[src/rtl/seven_seg_mux.sv]
// Two-digit time-multiplexed driver for a common-anode 7-segment pair.
// Blanks both anodes at every digit switch and commits staged values only at frame boundaries.
module seven_seg_mux #(
  parameter int REFRESH_DIV  = 24000,
  parameter int BLANK_CYCLES = 480
) (
  input  logic       clk,
  input  logic       reset_n,
  input  logic [3:0] val0,
  input  logic [3:0] val1,
  input  logic       load,
  output logic       busy,
  output logic [3:0] s,
  output logic [1:0] anode,
  output logic       blank,
  output logic       digit_sel,
  output logic       frame_tick
);

  localparam int CW = (REFRESH_DIV > 1) ? $clog2(REFRESH_DIV) : 1;
  localparam logic [CW-1:0] BLANK_LAST = CW'(BLANK_CYCLES - 1);
  localparam logic [CW-1:0] SHOW_LAST  = CW'(REFRESH_DIV - BLANK_CYCLES - 1);

  typedef enum logic [1:0] {
    ST_BLANK0 = 2'd0,
    ST_SHOW0  = 2'd1,
    ST_BLANK1 = 2'd2,
    ST_SHOW1  = 2'd3
  } state_t;

  state_t        r_state;
  logic [CW-1:0] r_cnt;
  logic [3:0]    r_sh0;
  logic [3:0]    r_sh1;
  logic [3:0]    r_act0;
  logic [3:0]    r_act1;
  logic          r_pending;

  logic          w_in_blank;
  logic          w_last;
  logic          w_boundary;

  assign w_in_blank = (r_state == ST_BLANK0) || (r_state == ST_BLANK1);
  assign w_last     = (r_cnt == (w_in_blank ? BLANK_LAST : SHOW_LAST));
  assign w_boundary = w_last && (r_state == ST_SHOW1);
  assign busy       = r_pending;

  // Slot sequencer, shadow/active value staging and registered display outputs.
  always_ff @(posedge clk) begin
    if (!reset_n) begin
      r_state    <= ST_BLANK0;
      r_cnt      <= {CW{1'b0}};
      r_sh0      <= 4'h0;
      r_sh1      <= 4'h0;
      r_act0     <= 4'h0;
      r_act1     <= 4'h0;
      r_pending  <= 1'b0;
      s          <= 4'h0;
      anode      <= 2'b11;
      blank      <= 1'b1;
      digit_sel  <= 1'b0;
      frame_tick <= 1'b0;
    end else begin
      frame_tick <= 1'b0;
      if (w_last) begin
        r_cnt <= {CW{1'b0}};
        case (r_state)
          ST_BLANK0: begin
            r_state <= ST_SHOW0;
            anode   <= 2'b10;
            blank   <= 1'b0;
          end
          ST_SHOW0: begin
            r_state   <= ST_BLANK1;
            anode     <= 2'b11;
            blank     <= 1'b1;
            digit_sel <= 1'b1;
            s         <= r_act1;
          end
          ST_BLANK1: begin
            r_state <= ST_SHOW1;
            anode   <= 2'b01;
            blank   <= 1'b0;
          end
          ST_SHOW1: begin
            // Frame boundary: the decoder sees the committed digit-0 value while dark.
            r_state    <= ST_BLANK0;
            anode      <= 2'b11;
            blank      <= 1'b1;
            digit_sel  <= 1'b0;
            frame_tick <= 1'b1;
            s          <= r_pending ? r_sh0 : r_act0;
            if (r_pending) begin
              r_act0 <= r_sh0;
              r_act1 <= r_sh1;
            end else begin
              r_act0 <= r_act0;
              r_act1 <= r_act1;
            end
          end
          default: begin
            r_state   <= ST_BLANK0;
            anode     <= 2'b11;
            blank     <= 1'b1;
            digit_sel <= 1'b0;
          end
        endcase
      end else begin
        r_cnt <= r_cnt + {{(CW-1){1'b0}}, 1'b1};
      end

      // A load on the boundary edge re-arms pending so its values commit a frame later.
      if (load) begin
        r_sh0     <= val0;
        r_sh1     <= val1;
        r_pending <= 1'b1;
      end else if (w_boundary) begin
        r_pending <= 1'b0;
      end else begin
        r_pending <= r_pending;
      end
    end
  end

endmodule

[config.mk]
export PLATFORM = asap7
export DESIGN_NAME = seven_seg_mux
export DESIGN_NICKNAME = d
export VERILOG_FILES = /design/src/rtl/seven_seg_mux.sv
export SDC_FILE = /design/constraint.sdc
export NUM_CORES = 1
export LEC_CHECK = 0
export BUFFER_PORTS_ARGS = -buffer_cell BUFx2_ASAP7_75t_R
export CAP_MARGIN = 10
export CORE_MARGIN = 3
export CORE_UTILIZATION = 50
export CORNER = WC
export DETAILED_ROUTE_END_ITERATION = 8
export GPL_TIMING_DRIVEN = 0
export PLACE_DENSITY = 0.73
export SLEW_MARGIN = 20
export SYNTH_ARGS = -nofsm -noshare
export SYNTH_HDL_FRONTEND = slang
export SYNTH_SLANG_ARGS = --single-unit
export TNS_END_PERCENT = 20
[constraint.sdc]
# times in ps, capacitances in fF
create_clock -name clk -period 540 [get_ports clk]
set_clock_uncertainty 5 [all_clocks]
set_input_delay 27 -clock clk [delete_from_list [all_inputs] [get_ports clk]]
set_output_delay 27 -clock clk [all_outputs]
set_load 5 [all_outputs]
### After elaboration in Yosys (flattened, before gate mapping)

Index checks and enable logic that the tools add are counted.

| word-level totals | value |
|---|---|
| flip-flop bits (word level) | 43 |
| bits of input ports | 11 |
| output and inout port bits | 10 |

| cells by class | value |
|---|---|
| add/sub/neg operators | 1 |
| eq/ne operators | 4 |
| multiplexer cells | 10 |
| bitwise logic cells | 1 |
| reduce and logical (&&, ||, !) cells | 12 |

Operators with widths:

| cell | number |
|---|---|
| 15-bit by 1-bit adder with 15-bit output, second input constant | 1 |
| 15-bit == test | 1 |
| 15-bit 2-to-1 mux | 1 |
| 2-bit case mux with 4 select lines | 1 |
| 4-bit case mux with 2 select lines | 1 |
| 2-bit case mux with 3 select lines | 1 |
| 2-bit AND reduction | 3 |
| 2-bit OR reduction | 3 |
| 2-bit == test, second input constant | 2 |
| 4-bit 2-to-1 mux | 1 |
| 1-bit case mux with 2 select lines | 2 |
| 2-bit nonzero test | 2 |
| 1-bit 2-to-1 mux | 3 |
| 3-bit AND reduction | 1 |
| 2-bit by 1-bit == test with 1-bit output, second input constant | 1 |
| 2-bit zero test | 1 |
| 1-bit logical AND | 1 |
| 1-bit logical OR | 1 |
| 1-bit inverter | 1 |

### Logic depth before layout (Yosys ltp)

Gate-level depths: netlist (run 1).

| depth | value |
|---|---|
| word-level depth | 7 |
| gate-level depth with buffers | 7 |

### Worst setup path before layout (run 1)

OpenSTA, ideal clock, no wires.

| timing path | value |
|---|---|
| path type | reg2reg |
| start point | reg r_cnt[0] |
| end point | reg s[2] |
| setup time | 7.9 ps |
| data arrival time | 441.0 ps |
| required time | 527.1 ps |
| slack | 86.1 ps |
| cell stages (with the launch flop) | 7 |
| path buffers | 2 |
| cells stage by stage | DFFHQNx1 -> OR5x1 -> OR5x1 -> BUFx3 -> OR5x1 -> OA211x2 -> BUFx6f |

| between the ends | value |
|---|---|
| word-level cells in the longest chain between the ends | 2 |

RTL lines:

| item | line | text |
|---|---|---|
| start: declaration | 32 | `logic [CW-1:0] r_cnt;` |
| start signal: assignment | 52 | `r_cnt <= {CW{1'b0}};` |
| start signal: assignment | 66 | `r_cnt <= {CW{1'b0}};` |
| start signal: assignment | 109 | `r_cnt <= r_cnt + {{(CW-1){1'b0}}, 1'b1};` |
| 15-bit == test | 44 | `assign w_last = (r_cnt == (w_in_blank ? BLANK_LAST : SHOW_LAST));` |
| 2-bit AND reduction (no source line) | n/a |  |
| end signal: assignment | 78 | `s <= r_act1;` |
| end signal: assignment | 92 | `s <= r_pending ? r_sh0 : r_act0;` |
| end: declaration | 13 | `output logic [3:0] s,` |

Every way passes these cells.
A chain may end at the register's enable or synchronous reset.

### Final worst setup path (run 1)

Ends and elaborated chain as after synthesis.

==> flow_metrics.py, run 1 <==
metrics = {
    "cts": {
        "clk_latency_ps": 80,
        "clk_path_buf_depth": 2,
        "cts_inserted_buffers": 5,
        "htree_levels": 2,
        "tritoncts": "done",
        "post-cts-setup-buffers": 0,
        "path_clk_slew_ps": 58,
        "clkSinkCount": 43,
        "root_buffer": "BUFx2",
    },
    "floorplanning": {
        "dieArea_um2": 195,
        "core.rowCount": 28,
        "core_um2": 59.6,
        "die_w_um": 14.0,
        "start_util_pct": 53.1,
        "ios": 21,
        "chipHeight_um": 14.0,
    },
    "synthesis": {
        "syn-cell-area_um2": 31.6,
        "synth_flop_cell": "DFFHQNx1",
        "ys_top_cells_by_area": "DFFHQNx1 40%, OA211x2 10%, BUFx2 7.4%, INVx1 5.4%, NAND2x1 5.0%",
        "ys_ff_latch": 43,
        "synth-warning-count": 1,
        "yosysSeqAreaShare_pct": 39.6,
        "synth_cells": 255,
        "synth_fp_nets": 266,
        "yosysMostFrequentCell": "DFFHQNx1",
        "avgSynthCellArea_um2": 0.124,
        "synthDistinctLibCells": 27,
        "async_flop_share_pct": 0,
        "synth_area_leader_cell": "DFFHQNx1",
        "synthTopCellsByCount": "43 x DFFHQNx1, 39 x INVx1, 32 x BUFx2",
        "synth_top_area_share_pct": 39.6,
    },
    "route": {
        "postRouteAntennaNets": 0,
        "viasPerCell": 6.29,
        "drtIter0Drc": 92,
        "drc": 0,
        "drt_wl_total_um": 539,
        "avgRoutedWirePerCell_um": 1.59,
        "vias": 2127,
        "drt_pass1_iterations": 3,
    },
    "worst_setup_path": {
        "cp.required_ps": 619,
        "r2r-start": "r_cnt[0]",
        "crit_start": "r_cnt[0]",
        "arrival_ps": 562,
        "cp_max_fo": 10,
        "cp-start-kind": "flop",
        "r2r_cells": 6,
        "crit_end": "s[2]",
        "reg2reg_slack_ps": 58,
        "timing.rr.end": "s[2]",
        "critPathKind": "flop to flop",
        "worstSetupEndpointType": "flop",
    },
    "pwr": {
        "clkPwrFrac_pct": 36.1,
        "pwr-share-comb_pct": 7.3,
        "p_leak_uw": 0.476,
        "seqPwrFrac_pct": 56.5,
        "switching_share_pct": 21.4,
        "power.switching_uw": 29.0,
        "power.density_nw_per_um2": 3800,
        "ir_drop_v": 0.00111,
        "p_int_uw": 106,
    },
    "sta": {
        "relSlewSlack_pct": 70.7,
        "min_period_ps": 482,
        "tns_ps": 0,
        "fmax_mhz": 2070,
        "whs_ps": 24.9,
        "worst_slew_pin_slew_ps": 93.7,
        "maxSlewViolCount": 0,
        "rsz0062_at_grt": "no",
        "setup_viol": 0,
        "hold_viol_final": 0,
        "finalCritPeriodShare_pct": 89.3,
    },
    "global_route": {
        "grt_pass1_vias": 1932,
        "grt_overflow_total": 0,
        "track_usage_pct": 3.43,
        "grt_first_pass_wirelength_um": 882,
        "grt_max_degree": 14,
    },
    "finish": {
        "post-route-cell-area_um2": 35.6,
        "antenna_cells": 0,
        "drive_gt1_share_pct": 40.4,
        "multi_input_area_um2": 14.0,
        "fin_cells": 338,
        "register_area_um2": 12.5,
        "area_delta_synth_final_pct": 12.6,
        "fill_cells": 333,
        "fin_util_pct": 59.8,
        "num-nets-final": 292,
    },
    "placement": {
        "gp_congestion": 0.519,
        "placedCellCount": 329,
        "io_buffers": 18,
        "dpl-instance-area_um2": 34.6,
        "dpl.hpwl_um": 414,
    },
    "run": {
        "maxCapViolations": 0,
    },
    "min_path": {
        "hold_path.class": "input port to flop",
        "worstHoldStart": "reset_n",
    },
    "status": {
        "status": "completed",
    },
}
==> per-layer routing <==
layer / share of wire, % / vias up / wire length, um / GRT usage, %
M1: - / 905 / - / -
M2: 43 / 1119 / 231 / 8.04
M3: 43 / 85 / 234 / 5.75
M4: 10 / 18 / 56 / 1.94
M5: 3.2 / 0 / 17 / 1.05
M6: 0 / 0 / 0 / 0
M7: 0 / - / 0 / 0
==> through the flow <==
step / setup slack, ps / total power, uW
final: 57.6 / 135
after global routing: 49.2 / 139
after CTS: 58.8 / 136
after detailed placement: 65.5 / 89.5
after global placement: 67.6 / 89.4
after floorplan: 86.1 / 87.5
==> cells in the final DEF, fill, tap and decap left out, types with 3 or more instances in the layout <==
cell,netlist,routed
AND2x2,9,9
AND3x1,10,10
AND5x1,4,4
BUFx10,0,3
BUFx2,32,56
BUFx3,5,5
BUFx6f,4,4
DFFHQNx1,43,43
INVx1,39,39
NAND2x1,18,18
NOR2x1,5,5
OA211x2,28,28
OAI21x1,8,8
OR2x2,3,3
OR3x1,10,10
OR4x1,9,9
OR5x1,12,12
==> how the worst min path moves through the flow <==
| stage | endpoint | depth (start not counted) |
|---|---|---|
| floorplan | digit_sel | 1 |
| global placement | digit_sel | 1 |
| detailed placement | digit_sel | 1 |
| CTS | r_state[1] | 3 |
| global route | r_state[0] | 3 |
| finish | r_state[0] | 3 |
==> layout make-up <==
type | instances | area share, %
well taps | 56 | 4.58
inverters | 39 | 4.79
clock buffers | 8 | 2.74
multi-input cells | 132 | 39.4
repair buffers | 19 | 3.89
flip-flops and latches | 43 | 35.2
plain buffers | 41 | 9.41
==> flip-flops by register name, summed over array words and instances (netlist names) <==
signal      count
r_cnt          15
r_sh1           4
digit_sel       1
busy            1
r_sh0           4
s               4
blank           1
r_act0          4
r_state         2
r_act1          4
anode           2
frame_tick      1
==> cell families (layout without fill, tap and decap cells) <==
| family | after synthesis | count (layout) | synth area share [%] |
|---|---|---|---|
| AOI/OAI and AO/OA | 46 | 46 | 17.5 |
| xor gates and xnor gates | 3 | 3 | 1.52 |
| buffers and inverters | 80 | 107 | 16.0 |
| DFF | 43 | 43 | 39.6 |
| and+or+nand+nor | 83 | 83 | 25.3 |
==> power groups by stage <==
stage / clock network [uW] / registers (uW) / logic, uW
after floorplan: 0 / 79.5 / 7.96
after global routing: 52.0 / 76.7 / 10.5
after CTS: 49.7 / 76.5 / 9.92
after global placement: 0 / 79.6 / 9.77
after detailed placement: 0 / 79.6 / 9.87
final: 48.8 / 76.5 / 9.93
==> critical path: stages, from the launching register on <==
cell      delay [ps]
DFFHQNx1         113
OR5x1             77
OR5x1             83
BUFx3             46
OR5x1             75
OA211x2           58
BUFx6f            27
==> what timing repair did <==
action	in CTS	in global routing
hold buffers	0	1
endpoints found under the hold margin	0	1
resized for setup	0	0
(Power assumes the default switching activity.)
==> run 2: changes to the inputs <==
--- a/config.mk
+++ b/config.mk
@@ -13,6 +13,7 @@
 export DETAILED_ROUTE_END_ITERATION = 8
 export GPL_TIMING_DRIVEN = 0
 export PLACE_DENSITY = 0.73
+export REMOVE_ABC_BUFFERS = 1
 export SLEW_MARGIN = 20
 export SYNTH_ARGS = -nofsm -noshare
 export SYNTH_HDL_FRONTEND = slang
==> run 2 against run 1 <==
Net effect:
- worst setup slack got worse by 39 ps
- die area unchanged
- via count decreased by 1.9%
- critical endpoint is now r_cnt[13]
- final cell count decreased by 12%
- sequential share of layout area increased by 3.8 points
- highest routed layer unchanged
==> flow_metrics.py, run 2 (same netlist as run 1, synthesis figures left out) <==
metrics = {
    "sta": {
        "relSlewSlack_pct": 44.3,
        "hold_viol_final": 0,
        "fmax_mhz": 1920,
        "worst_slew_pin_slew_ps": 178,
        "tns_ps": 0,
        "setup_viol": 0,
        "min_period_ps": 521,
        "rsz0062_at_grt": "no",
        "maxSlewViolCount": 0,
        "finalCritPeriodShare_pct": 96.6,
    },
    "finish": {
        "fin_util_pct": 53.9,
        "antenna_cells": 0,
        "num-nets-final": 254,
        "drive_gt1_share_pct": 30.5,
        "multi_input_area_um2": 14.3,
        "final_cell_mix": "43 x DFFHQNx1, 39 x INVx1, 28 x OA211x2, 26 x BUFx2, 18 x NAND2x1",
        "register_area_um2": 12.5,
        "layout_commonest_cell": "DFFHQNx1",
        "largest_register_ff_count": 15,
        "area_delta_synth_final_pct": 1.57,
        "largest_register": "r_cnt",
        "fill_cells": 311,
    },
    "pwr": {
        "clkPwrFrac_pct": 27.6,
        "seqPwrFrac_pct": 65.7,
        "switching_share_pct": 24.0,
        "p_leak_uw": 0.378,
        "power.density_nw_per_um2": 3640,
        "pwr-share-comb_pct": 6.8,
        "power.switching_uw": 28.1,
        "ir_drop_v": 0.000887,
        "power.total_uw": 117,
        "p_int_uw": 88.4,
    },
    "route": {
        "vias": 2087,
        "m3_length_um": 242,
        "avgRoutedWirePerCell_um": 1.90,
        "drc": 0,
        "drt_pass1_iterations": 3,
        "m2Wirelength_um": 242,
        "drt_wl_total_um": 568,
        "viasPerCell": 6.98,
        "drtIter0Drc": 64,
        "wl_m4_um": 49,
        "postRouteAntennaNets": 0,
    },
    "worst_setup_path": {
        "cp_slowest_stage_delay_ps": 128,
        "worstSetupEndpointType": "flop",
        "r2r_cells": 4,
        "crit_start": "r_cnt[0]",
        "cp.required_ps": 613,
        "crit_chain": "OR5x1 > OR5x2 > OA21x2 > OA211x2",
        "r2r-start": "r_cnt[0]",
        "critPathKind": "flop to flop",
        "cp_max_fo": 13,
        "cp-start-kind": "flop",
        "arrival_ps": 594,
        "critPathSlowestCell": "OR5x2",
    },
    "cts": {
        "hold_buffers": 0,
        "post-cts-setup-buffers": 0,
        "clk_path_buf_depth": 2,
        "tritoncts": "done",
        "clk_latency_ps": 80,
        "clkSinkCount": 43,
        "cts_inserted_buffers": 5,
        "root_buffer": "BUFx2",
        "path_clk_slew_ps": 59,
        "htree_levels": 2,
    },
    "placement": {
        "gp_congestion": 0.513,
        "io_buffers": 20,
        "dpl.hpwl_um": 366,
    },
    "min_path": {
        "worstHoldStart": "val0[1]",
        "hold_depth": 4,
        "hold_path.class": "input port to flop",
    },
    "floorplanning": {
        "start_util_pct": 53.1,
        "dieArea_um2": 195,
        "ios": 21,
        "die_w_um": 14.0,
        "core.rowCount": 28,
        "core_um2": 59.6,
        "chipHeight_um": 14.0,
    },
    "global_route": {
        "grt_first_pass_wirelength_um": 843,
        "track_usage_pct": 3.32,
        "grt_overflow_total": 0,
        "grt_pass1_vias": 1797,
        "grt_max_degree": 30,
    },
    "run": {
        "maxCapViolations": 0,
    },
    "status": {
        "status": "completed",
    },
}
-- run 2: cell types whose count changed in the layout (fill, tap and decap cells not counted), sizes merged --
cell,before,now
AOI21,2,3
INV,39,40
BUF,68,26
OR5,12,13
-- run 2: final cells by class --
class | count | area share, %
inverters | 39 | 5.31
well taps | 56 | 5.08
repair buffers | 20 | 4.54
flip-flops and latches | 43 | 39.0
multi-input cells | 134 | 44.5
clock inverters | 1 | 0.227
clock buffers | 6 | 1.36
-- run 2: worst paths after layout --
path               endpoint  slack [ps]
hold reg to reg   digit_sel          81
setup reg to reg  r_cnt[13]          19
hold / removal     r_sh0[1]           5
setup / recovery  r_cnt[13]          19
-- run 2: worst max-delay path: cells and delay by family (launching register included) --
family | cells | cell delay (ps)
simple gates | 2 | 253
compound gates | 2 | 144
flops | 1 | 113
-- run 2: per-stage QoR --
| step | setup slack [ps] | instances | cell area, um^2 | hold WS, ps |
|---|---|---|---|---|
| floorplan | 23.1 | 214 | 28.3 | 24.9 |
| global placement | -21.4 | 290 | 31.4 | 82.6 |
| detailed placement | -24.7 | 290 | 31.4 | 81.6 |
| CTS | 9.04 | 298 | 32.0 | 4.50 |
| global route | 4.63 | 299 | 32.1 | 0.0145 |
| finish | 18.6 | 299 | 32.1 | 5.42 |
-- run 2: timing repair --
action,4_1_cts,5_1_grt
gates resized for setup,1,0
pin swaps,1,1
endpoints found under the setup margin,13,12
endpoints found under the hold margin,0,0
cloned,1,1
-- run 2: per-layer routing --
layer | up-vias | share of wire (%) | global-route usage (%)
M7 | - | 0 | 0
M5 | 0 | 5.8 | 1.87
M2 | 1124 | 43 | 7.96
M1 | 834 | - | -
M4 | 22 | 8.6 | 1.05
M6 | 0 | 0 | 0
M3 | 107 | 43 | 5.40
-- run 2: power groups by stage --
stage | sequential, uW | combinational [uW] | clock (uW)
final | 76.8 | 7.90 | 32.2
after detailed placement | 79.9 | 7.89 | 0
after global placement | 79.9 | 7.83 | 0
after CTS | 76.8 | 7.92 | 32.6
after floorplan | 79.8 | 5.24 | 0
after global routing | 76.9 | 8.37 | 34.8
==> run 3: changes to the inputs <==
--- a/config.mk
+++ b/config.mk
@@ -12,7 +12,7 @@
 export CORNER = WC
 export DETAILED_ROUTE_END_ITERATION = 8
 export GPL_TIMING_DRIVEN = 0
-export PLACE_DENSITY = 0.73
+export PLACE_DENSITY = 0.74
 export REMOVE_ABC_BUFFERS = 1
 export SLEW_MARGIN = 20
 export SYNTH_ARGS = -nofsm -noshare
==> run 3 against run 2 <==
Net effect:
- worst setup slack gained 6.3 ps
- sequential power is essentially flat
- sequential share of layout area fell by 0.39 points
- global-route usage barely moved
- clock power increased by 26%
- critical path depth unchanged
- register-to-register slack improved by 6 ps
- first-iteration DRC count is 14% lower
- final area increased by 1.0%
- critical path type unchanged
- critical endpoint is now r_cnt[11]
==> flow_metrics.py, run 3 (same netlist as run 1, synthesis figures left out) <==
metrics = {
    "sta": {
        "hold_viol_final": 0,
        "worst_slew_pin_slew_ps": 179,
        "fmax_mhz": 1940,
        "rsz0062_at_grt": "no",
        "relSlewSlack_pct": 44.2,
        "min_period_ps": 515,
        "maxSlewViolCount": 0,
        "tns_ps": 0,
        "setup_viol": 0,
        "fin_ws_ps": 24.9,
        "finalCritPeriodShare_pct": 95.4,
        "whs_ps": 3.31,
    },
    "placement": {
        "io_buffers": 20,
        "gp_congestion": 0.519,
        "pre_cts_ws_ps": -23.0,
        "dpl-instance-area_um2": 31.4,
        "dpl.hpwl_um": 358,
    },
    "route": {
        "postRouteAntennaNets": 0,
        "viasPerCell": 6.76,
        "drt_wl_total_um": 541,
        "drt_pass1_iterations": 4,
        "vias": 2034,
        "drc": 0,
        "wl_m4_um": 55,
        "avgRoutedWirePerCell_um": 1.80,
        "drtIter0Drc": 55,
        "m3_length_um": 224,
        "m2Wirelength_um": 235,
    },
    "pwr": {
        "p_leak_uw": 0.384,
        "pwr-share-comb_pct": 6.4,
        "power.switching_uw": 29.2,
        "clkPwrFrac_pct": 32.4,
        "ir_drop_v": 0.00147,
        "power.total_uw": 125,
        "power.density_nw_per_um2": 3870,
        "p_int_uw": 95.8,
        "seqPwrFrac_pct": 61.2,
        "switching_share_pct": 23.3,
    },
    "worst_setup_path": {
        "cp_max_fo": 13,
        "critPathKind": "flop to flop",
        "cp-start-kind": "flop",
        "cp.required_ps": 618,
        "arrival_ps": 593,
        "worstSetupEndpointType": "flop",
    },
    "cts": {
        "clk_latency_ps": 83,
        "cts_inserted_buffers": 5,
        "htree_levels": 2,
        "clkSinkCount": 43,
        "tritoncts": "done",
        "path_clk_slew_ps": 62,
        "post-cts-setup-buffers": 0,
        "clk_path_buf_depth": 2,
        "root_buffer": "BUFx2",
    },
    "finish": {
        "post-route-cell-area_um2": 32.5,
        "layout_commonest_cell": "DFFHQNx1",
        "area_delta_synth_final_pct": 2.58,
        "drive_gt1_share_pct": 31.0,
        "final_cell_mix": "43 x DFFHQNx1, 39 x INVx1, 28 x OA211x2, 26 x BUFx2, 18 x NAND2x1",
        "largest_register_ff_count": 15,
        "antenna_cells": 0,
        "num-nets-final": 255,
        "largest_register": "r_cnt",
    },
    "floorplanning": {
        "core_um2": 59.6,
        "ios": 21,
        "core.rowCount": 28,
        "die_w_um": 14.0,
        "chipHeight_um": 14.0,
        "start_util_pct": 53.1,
        "dieArea_um2": 195,
    },
    "status": {
        "status": "completed",
    },
    "min_path": {
        "hold_path.class": "input port to flop",
    },
    "global_route": {
        "grt_pass1_vias": 1766,
        "grt_first_pass_wirelength_um": 856,
        "track_usage_pct": 3.32,
        "grt_overflow_total": 0,
        "grt_max_degree": 30,
    },
    "run": {
        "maxCapViolations": 0,
    },
}
## run 3: final cells by class
type | instances | area, um^2
Clock buffer | 7 | 0.685
Multi-Input combinational cell | 134 | 14.3
Clock inverter | 1 | 0.0729
Inverter | 39 | 1.71
Fill cell | 324 | 27.1
Sequential cell | 43 | 12.5
Tap cell | 56 | 1.63
Timing Repair Buffer | 21 | 1.53
## run 3: per-stage QoR
stage,utilization (%),instances
2_1_floorplan,-,214
3_3_place_gp,52.6,290
3_5_place_dp,52.6,290
4_1_cts,54.1,299
5_1_grt,54.5,301
6_report,54.5,301
## run 3: per-layer routing
| metal | GRT usage (%) | vias to the layer above |
|---|---|---|
| M1 | - | 837 |
| M6 | 0 | 0 |
| M3 | 5.08 | 100 |
| M2 | 8.43 | 1075 |
| M7 | 0 | - |
| M5 | 1.60 | 2 |
| M4 | 1.25 | 20 |
## run 3: worst paths after layout
check	start	end	slack, ps	cells after the start
worst min register to register	digit_sel	digit_sel	82	1
worst max register to register	r_cnt[0]	r_cnt[11]	25	4
worst min-delay path	reset_n	r_cnt[3]	3	2
worst max-delay path	r_cnt[0]	r_cnt[11]	25	4
## run 3: critical path, stage by stage (launching register included)
cell      delay [ps]
DFFHQNx1         114
OR5x1            124
OR5x2            126
OA21x2            73
OA211x2           70
## run 3: timing repair
action,CTS,global route
cloned,1,1
endpoints found under the setup margin,13,13
hold endpoints to repair,0,1
pin swaps,1,1
hold buffers,0,1
gates resized for setup,1,0
## run 3: power groups by stage
stage          Clock (uW)  Combinational [uW]  Sequential (uW)
2_1_floorplan           0                5.24             79.8
3_3_place_gp            0                7.84             79.9
3_5_place_dp            0                7.93             79.9
4_1_cts              41.2                7.96             76.8
5_1_grt              43.4                8.56             77.0
6_report             40.6                8.04             76.8
